[src/rtl/axi_sram_ctrl128.sv]
// AXI4 slave front end for a 16384 x 128 single-port SRAM macro.
// Serves one burst at a time and arbitrates AW/AR round-robin when both are pending.
module axi_sram_ctrl128 #(
    parameter int unsigned AXI_AW  = 40,
    parameter int unsigned ID_W    = 4,
    parameter int unsigned SRAM_AW = 14
) (
    input  logic                CLK,
    input  logic                RST_N,
    // write address channel
    input  logic [ID_W-1:0]     awid,
    input  logic [AXI_AW-1:0]   awaddr,
    input  logic [7:0]          awlen,
    input  logic [1:0]          awburst,
    input  logic                awvalid,
    output logic                awready,
    // write data channel
    input  logic [127:0]        wdata,
    input  logic [15:0]         wstrb,
    input  logic                wlast,
    input  logic                wvalid,
    output logic                wready,
    // write response channel
    output logic [ID_W-1:0]     bid,
    output logic [1:0]          bresp,
    output logic                bvalid,
    input  logic                bready,
    // read address channel
    input  logic [ID_W-1:0]     arid,
    input  logic [AXI_AW-1:0]   araddr,
    input  logic [7:0]          arlen,
    input  logic [1:0]          arburst,
    input  logic                arvalid,
    output logic                arready,
    // read data channel
    output logic [ID_W-1:0]     rid,
    output logic [127:0]        rdata,
    output logic [1:0]          rresp,
    output logic                rlast,
    output logic                rvalid,
    input  logic                rready,
    // SRAM macro port
    output logic [SRAM_AW-1:0]  sram_a,
    output logic                sram_cen,
    output logic [15:0]         sram_wen,
    output logic [127:0]        sram_d,
    input  logic [127:0]        sram_q
);

    localparam int unsigned DATA_W = 128;
    localparam int unsigned STRB_W = DATA_W / 8;
    localparam int unsigned LEN_W  = 8;
    localparam logic [1:0]  BURST_FIXED = 2'b00;
    localparam logic [1:0]  RESP_OKAY   = 2'b00;

    typedef enum logic [1:0] {
        IDLE    = 2'd0,
        WR_DATA = 2'd1,
        WR_RESP = 2'd2,
        RD_DATA = 2'd3
    } state_t;

    state_t               state, state_nxt;
    logic [ID_W-1:0]      id_q, id_nxt;
    logic [LEN_W-1:0]     len_q, len_nxt;
    logic [LEN_W-1:0]     beat_q, beat_nxt;
    logic                 fixed_q, fixed_nxt;
    logic [SRAM_AW-1:0]   addr_q, addr_nxt;
    logic                 prio_rd_q, prio_rd_nxt;

    logic [SRAM_AW-1:0]   addr_step;
    logic [SRAM_AW-1:0]   aw_word;
    logic [SRAM_AW-1:0]   ar_word;
    logic                 aw_win;
    logic                 ar_win;
    logic                 last_beat;
    logic                 unused_bits;

    // Only the word-index bits of the byte address select an SRAM row.
    assign aw_word   = awaddr[SRAM_AW+3:4];
    assign ar_word   = araddr[SRAM_AW+3:4];
    assign addr_step = fixed_q ? addr_q : addr_q + SRAM_AW'(1);
    assign last_beat = (beat_q == len_q);

    // prio_rd_q set means the previous grant went to the write side.
    assign aw_win = awvalid && (!arvalid || !prio_rd_q);
    assign ar_win = arvalid && (!awvalid ||  prio_rd_q);

    assign unused_bits = ^{awaddr[AXI_AW-1:SRAM_AW+4], awaddr[3:0],
                           araddr[AXI_AW-1:SRAM_AW+4], araddr[3:0], wlast};

    always_ff @(posedge CLK or negedge RST_N) begin
        if (!RST_N) begin
            state     <= IDLE;
            id_q      <= '0;
            len_q     <= '0;
            beat_q    <= '0;
            fixed_q   <= 1'b0;
            addr_q    <= '0;
            prio_rd_q <= 1'b0;
        end else begin
            state     <= state_nxt;
            id_q      <= id_nxt;
            len_q     <= len_nxt;
            beat_q    <= beat_nxt;
            fixed_q   <= fixed_nxt;
            addr_q    <= addr_nxt;
            prio_rd_q <= prio_rd_nxt;
        end
    end

    always_comb begin
        state_nxt   = state;
        id_nxt      = id_q;
        len_nxt     = len_q;
        beat_nxt    = beat_q;
        fixed_nxt   = fixed_q;
        addr_nxt    = addr_q;
        prio_rd_nxt = prio_rd_q;
        awready     = 1'b0;
        arready     = 1'b0;
        wready      = 1'b0;
        sram_cen    = 1'b1;
        sram_wen    = '1;
        sram_a      = addr_q;
        sram_d      = '0;

        case (state)
            IDLE: begin
                if (aw_win) begin
                    awready     = 1'b1;
                    id_nxt      = awid;
                    len_nxt     = awlen;
                    fixed_nxt   = (awburst == BURST_FIXED);
                    addr_nxt    = aw_word;
                    beat_nxt    = '0;
                    prio_rd_nxt = 1'b1;
                    state_nxt   = WR_DATA;
                end else if (ar_win) begin
                    // First read is issued on the grant so data is ready next cycle.
                    arready     = 1'b1;
                    id_nxt      = arid;
                    len_nxt     = arlen;
                    fixed_nxt   = (arburst == BURST_FIXED);
                    addr_nxt    = ar_word;
                    beat_nxt    = '0;
                    prio_rd_nxt = 1'b0;
                    sram_cen    = 1'b0;
                    sram_a      = ar_word;
                    state_nxt   = RD_DATA;
                end
            end
            WR_DATA: begin
                wready = 1'b1;
                if (wvalid) begin
                    sram_cen = 1'b0;
                    sram_wen = ~wstrb;
                    sram_d   = wdata;
                    addr_nxt = addr_step;
                    beat_nxt = beat_q + LEN_W'(1);
                    if (last_beat) begin
                        state_nxt = WR_RESP;
                    end
                end
            end
            WR_RESP: begin
                if (bready) begin
                    state_nxt = IDLE;
                end
            end
            RD_DATA: begin
                // Next read overlaps the current handshake to sustain one beat per cycle.
                if (rready) begin
                    if (last_beat) begin
                        state_nxt = IDLE;
                    end else begin
                        sram_cen = 1'b0;
                        sram_a   = addr_step;
                        addr_nxt = addr_step;
                        beat_nxt = beat_q + LEN_W'(1);
                    end
                end
            end
            default: state_nxt = IDLE;
        endcase
    end

    assign bvalid = (state == WR_RESP);
    assign bid    = id_q;
    assign bresp  = RESP_OKAY;
    assign rvalid = (state == RD_DATA);
    assign rlast  = rvalid && last_beat;
    assign rid    = id_q;
    assign rresp  = RESP_OKAY;
    assign rdata  = sram_q;

endmodule

[config.mk]
export PLATFORM = ihp-sg13g2
export DESIGN_NAME = axi_sram_ctrl128
export DESIGN_NICKNAME = d
export VERILOG_FILES = /design/src/rtl/axi_sram_ctrl128.sv
export SDC_FILE = /design/constraint.sdc
export NUM_CORES = 1
export LEC_CHECK = 0
export ABC_CLOCK_PERIOD_IN_PS = 1400
export BUFFER_PORTS_ARGS = -buffer_cell sg13g2_buf_2
export CAP_MARGIN = 20
export CORE_AREA = 20 20 217 220
export CTS_BUF_LIST = sg13g2_buf_16
export DETAILED_ROUTE_END_ITERATION = 16
export DIE_AREA = 0 0 237 240
export PLACE_DENSITY = 0.57
export SYNTH_ARGS = -nofsm -noshare
export SYNTH_HDL_FRONTEND = slang
export SYNTH_SLANG_ARGS = --single-unit
[constraint.sdc]
create_clock -name CLK -period 1.4 [get_ports CLK]
set_clock_uncertainty 0.05 [all_clocks]
set_input_delay 0.28 -clock CLK [delete_from_list [all_inputs] [get_ports CLK]]
set_output_delay 0.28 -clock CLK [all_outputs]
set_load 0.01 [all_outputs]
Yosys cells after proc, flatten, opt, wreduce, memory -nomap -nowiden

Cells that the tools add are included.

Register bits after elaboration: 38
Output and inout bits: 305
Word-level logic and storage cells: 85

Add/sub/neg operators: 2
Eq/ne operators: 11
Mux-type cells: 47
Bitwise gates (word level): 1
Reductions and logical operators: 17

Operators with widths:

| operator                                                                | number |
|---|---|
| 128-bit 2-to-1 mux                                                      | 2 |
| 14-bit 2-to-1 mux                                                       | 7 |
| 8-bit 2-to-1 mux                                                        | 7 |
| 14-bit case mux with 3 select lines                                     | 1 |
| 16-bit 2-to-1 mux                                                       | 2 |
| 14-bit case mux with 2 select lines                                     | 1 |
| 8-bit case mux with 3 select lines                                      | 1 |
| 16-bit inverter                                                         | 1 |
| 1-bit 2-to-1 mux                                                        | 15 |
| 14-bit by 1-bit adder with 14-bit output, second input constant         | 1 |
| 2-bit 2-to-1 mux                                                        | 7 |
| 8-bit by 1-bit adder with 8-bit output, second input constant           | 1 |
| 8-bit equality test                                                     | 1 |
| 4-bit 2-to-1 mux                                                        | 2 |
| 2-bit case mux with 4 select lines                                      | 1 |
| 2-bit zero test                                                         | 3 |
| 2-bit by 1-bit inequality test with 1-bit output, second input constant | 3 |
| 2-bit inequality test, second input constant                            | 3 |
| 6-bit AND reduction                                                     | 1 |
| 5-bit AND reduction                                                     | 1 |
| 2-bit equality test, second input constant                              | 2 |
| 2-bit AND reduction                                                     | 2 |
| 1-bit logical AND                                                       | 3 |
| 1-bit zero test                                                         | 3 |
| other kinds (6)                                                         | 7 |

Logic depth before layout (Yosys ltp)

Word-level depth: 6
Mapped depth: 9
Mapped depth without buffers: 7

Worst setup path after synthesis

OpenSTA, ideal clock, no wires.

Kind: reg-to-output
Start point: register addr_q[0]
End point: output sram_a[13]
Arrival: 1204 ps
Path slack: -134 ps
Cell stages (with the launch flop): 10
Path buffers: 3
Cells stage by stage: dfrbpq_1 > buf_8 > nand3b_1 > buf_4 > nor4_2 > buf_8 > and4_2 > nand3_1 > nor2b_1 > mux2_1

Word-level cells in the longest chain between the ends: 5

Ends and longest elaborated chain:

| item                                     | line | RTL |
|---|---|---|
| from (decl)                              | 68   | `logic [SRAM_AW-1:0] addr_q, addr_nxt;` |
| from (signal assigned)                   | 107  | `addr_q <= addr_nxt;` |
| 14-bit by 1-bit adder with 14-bit output | 82   | `assign addr_step = fixed_q ? addr_q : addr_q + SRAM_AW'(1);` |
| 14-bit 2-to-1 mux                        | 82   |  |
| 14-bit 2-to-1 mux                        | 174  | `if (last_beat) begin` |
| 14-bit 2-to-1 mux                        | 173  | `if (rready) begin` |
| 14-bit case mux with 2 select lines      | 128  | `case (state)` |
| to (decl)                                | 43   | `output logic [SRAM_AW-1:0] sram_a,` |

Every way passes these cells.

Worst setup path in the final report

Start point: register fixed_q
End point: output sram_a[12]

Word-level cells in the longest chain between the ends: 4

Ends and longest elaborated chain:

| item                                | line | RTL |
|---|---|---|
| from (decl)                         | 67   | `logic fixed_q, fixed_nxt;` |
| from (signal assigned)              | 106  | `fixed_q <= fixed_nxt;` |
| 14-bit 2-to-1 mux                   | 82   |  |
| 14-bit 2-to-1 mux                   | 174  |  |
| 14-bit 2-to-1 mux                   | 173  |  |
| 14-bit case mux with 2 select lines | 128  |  |

Every way passes these cells.

==> impl_metrics.toml <==
[timing]
drv_fanout = 0
finalSetupViolCount = 174
finalCriticalPeriod_ns = 1.89
timing.final.ws_setup_ns = -0.487
worst_pin_slew_ns = 0.293
drv_slew = 0
fin_hold_ws_ns = 0.274
fmax_ghz = 0.530
finalHoldViolations = 0
slew_headroom = 0.883
post-route-period-util = 1.35
rsz0062_at_grt = "true"

[clock_network]
ctsLongestPathBuffers = 2
cts_sinks = 38
clock_latency_ns = 0.17
clockRootBuffer = "buf_16"
ctsHoldBuffers = 0
cts-htree-levels = 3
cts_tree = "done"
cts_buffers = 9
clk_pin_slew_ns = 0.02

[yosys]
yosys.cell_types.count = 36
netlist_top_cells_area = "dfrbpq_1, and2_1, buf_1"
yosysSeqAreaShare = 0.210
synth.largest_area_cell = "dfrbpq_1"
ys_ff_latch = 38
yosysMostFrequentCell = "buf_1"
postSynthAreaPerCell_um2 = 11.0
ys.flop_type = "dfrbpq_1"
synth_comb_area_leader = "simple AND/OR/NAND/NOR gates"
synth_compound_area_frac = 0.170
synthCells = 804
yosys.area_share.xor_xnor = 0.0459
synth_top_area_frac = 0.210
syn_area_um2 = 8860
synth_mux_area_frac = 0.0266
synth_common_cells = "buf_1, and2_1, a21oi_1"
synthSimpleGateAreaFrac = 0.350
synth-warning-count = 1

[floorplan]
tapCellCount = 0
start_util = 0.229
fp.dieH_um = 240
core_um2 = 38700
io_pins = 693
rows = 52
dieArea_um2 = 56900
die_w_um = 237

[power]
power_density_nw_per_um2 = 603
p_total_mw = 9.61
peakVddDrop_uv = 10700
leakage_nw = 1580

[finish]
drive_gt1_frac = 0.466
syn2layout_area_growth_pct = 79.8
seq_area_um2 = 1870
diodes = 0
utilization = 0.412
multi_input_area_um2 = 5550
n_fill_cell = 2458
stdcell_area_um2 = 15900
finalNetCount = 1670

[hold_path]
min_path_type = "reg2reg"
whs_endpoint = "bid[1]"
hold_depth = 2
worstHoldStart = "bid[1]"

[grt]
grt_first_pass_wirelength_um = 62100
antenna_found_initial = 0
grt_use_total = 0.101
grt_overflow = 0
grt_max_degree = 9
grt_pass1_vias = 7297

[detailed_routing]
drt_pre_antenna_iters = 5
num_vias = 7297
wirelength_um = 46500
drc_errors = 0
post_drt_wl_per_cell_um = 36.3
ant_nets = 0
viasPerCell = 5.69
drtIter0Drc = 407

[critical_path]
reg2reg_depth = 10
worstPathArrival_ns = 1.56
critPathCaptureType = "primary output"
path_max_fanout = 3
cp.required_ns = 1.07
r2r_start = "len_q[6]"
critical_path_class = "reg2out"
rr_endpoint = "addr_q[1]"
worstSetupStartpointType = "flop"
rrSetupSlack_ns = -0.11

[run_status]
status = "finished, violations left"
violations = "setup timing"

[flow_run]
maxCapViolCount = 0

[place]
post_dp_cell_area_um2 = 12700
routabilityCongestion = 0.576
place_hpwl_um = 38800
place_ws_ns = -0.345
io_buffers = 379
metrics by stage:
stage          TNS [ns]  std cells
2_1_floorplan    -0.175        807
5_1_grt          -39.91       1282
3_3_place_gp      -6.71       1202
4_1_cts          -18.53       1260
6_report         -26.71       1282
3_5_place_dp     -15.74       1208
placed cells by master, fill, tap and decap left out, drive strengths merged, types with 13 or more instances in the layout:
cell,count
xor2,19
dfrbpq,38
mux2,13
nor3,15
a21oi,74
nand3,29
buf,671
nand2,49
nor2,54
and2,148
o21ai,43
inv,32
a221oi,19
layout make-up:
cell class | count | share of cell area
tie | 4 | 0.00182
sequential | 38 | 0.118
timing repair buffer | 662 | 0.494
clock inverter | 2 | 0.000683
clock buffer | 9 | 0.0256
multi-input combinational | 537 | 0.348
inverter | 30 | 0.0122
per-layer routing:
| metal | routed length (µm) | share of wire | vias up | track usage |
|---|---|---|---|---|
| Metal1 | - | - | 3518 | - |
| Metal2 | 21900 | 0.47 | 3457 | 0.229 |
| Metal3 | 22500 | 0.48 | 315 | 0.174 |
| Metal4 | 1990 | 0.043 | 7 | 0.00544 |
| Metal5 | 74 | 0.0016 | - | 0 |
report_power, final:
group | total (mW) | switching (mW) | internal, mW
Combinational | 5.99 | 2.75 | 3.23
Clock | 1.35 | 0.414 | 0.937
Sequential | 2.27 | 0.176 | 2.10
Total | 9.61 | 3.34 | 6.27
kinds of logic after synthesis:
family,count (synthesis)
other,1
AOI/OAI and AO/OA,150
and+or+nand+nor,346
buffers and inverters,228
DFF,38
xor gates and xnor gates,28
muxes,13
registers in the layout, indices dropped and copies added, names as in the netlist:
register and flops:
addr_q 14, fixed_q 1, len_q 8, beat_q 8, prio_rd_q 1, state 2, bid 4
timing repair:
| item | in CTS | in global routing |
|---|---|---|
| setup buffers | 44 | 32 |
| pin swaps | 110 | 66 |
| setup endpoints to repair | 184 | 200 |
| resized for setup | 178 | 112 |
| endpoints found under the hold margin | 0 | 0 |
critical path, stage by stage (launching register included):
cell and delay, ns:
dfrbpq_1 0.17, nand3b_1 0.18, nor4_2 0.21, buf_2 0.13, and3_1 0.13, buf_2 0.09, nand3_1 0.11, o21ai_1 0.12
a221oi_1 0.14, buf_2 0.12
worst max-delay path by stage:
stage	depth (start not counted)	endpoint	slack [ns]	from
4_1_cts	10	sram_a[4]	-0.44	len_q[7]
5_1_grt	8	sram_a[12]	-0.55	addr_q[0]
3_5_place_dp	11	len_q[3]	-0.34	arvalid
3_3_place_gp	9	sram_a[7]	-0.27	beat_q[0]
6_report	9	sram_a[12]	-0.49	fixed_q
2_1_floorplan	8	sram_a[13]	-0.09	addr_q[4]
No activity file was read; power rests on OpenSTA's default activity.
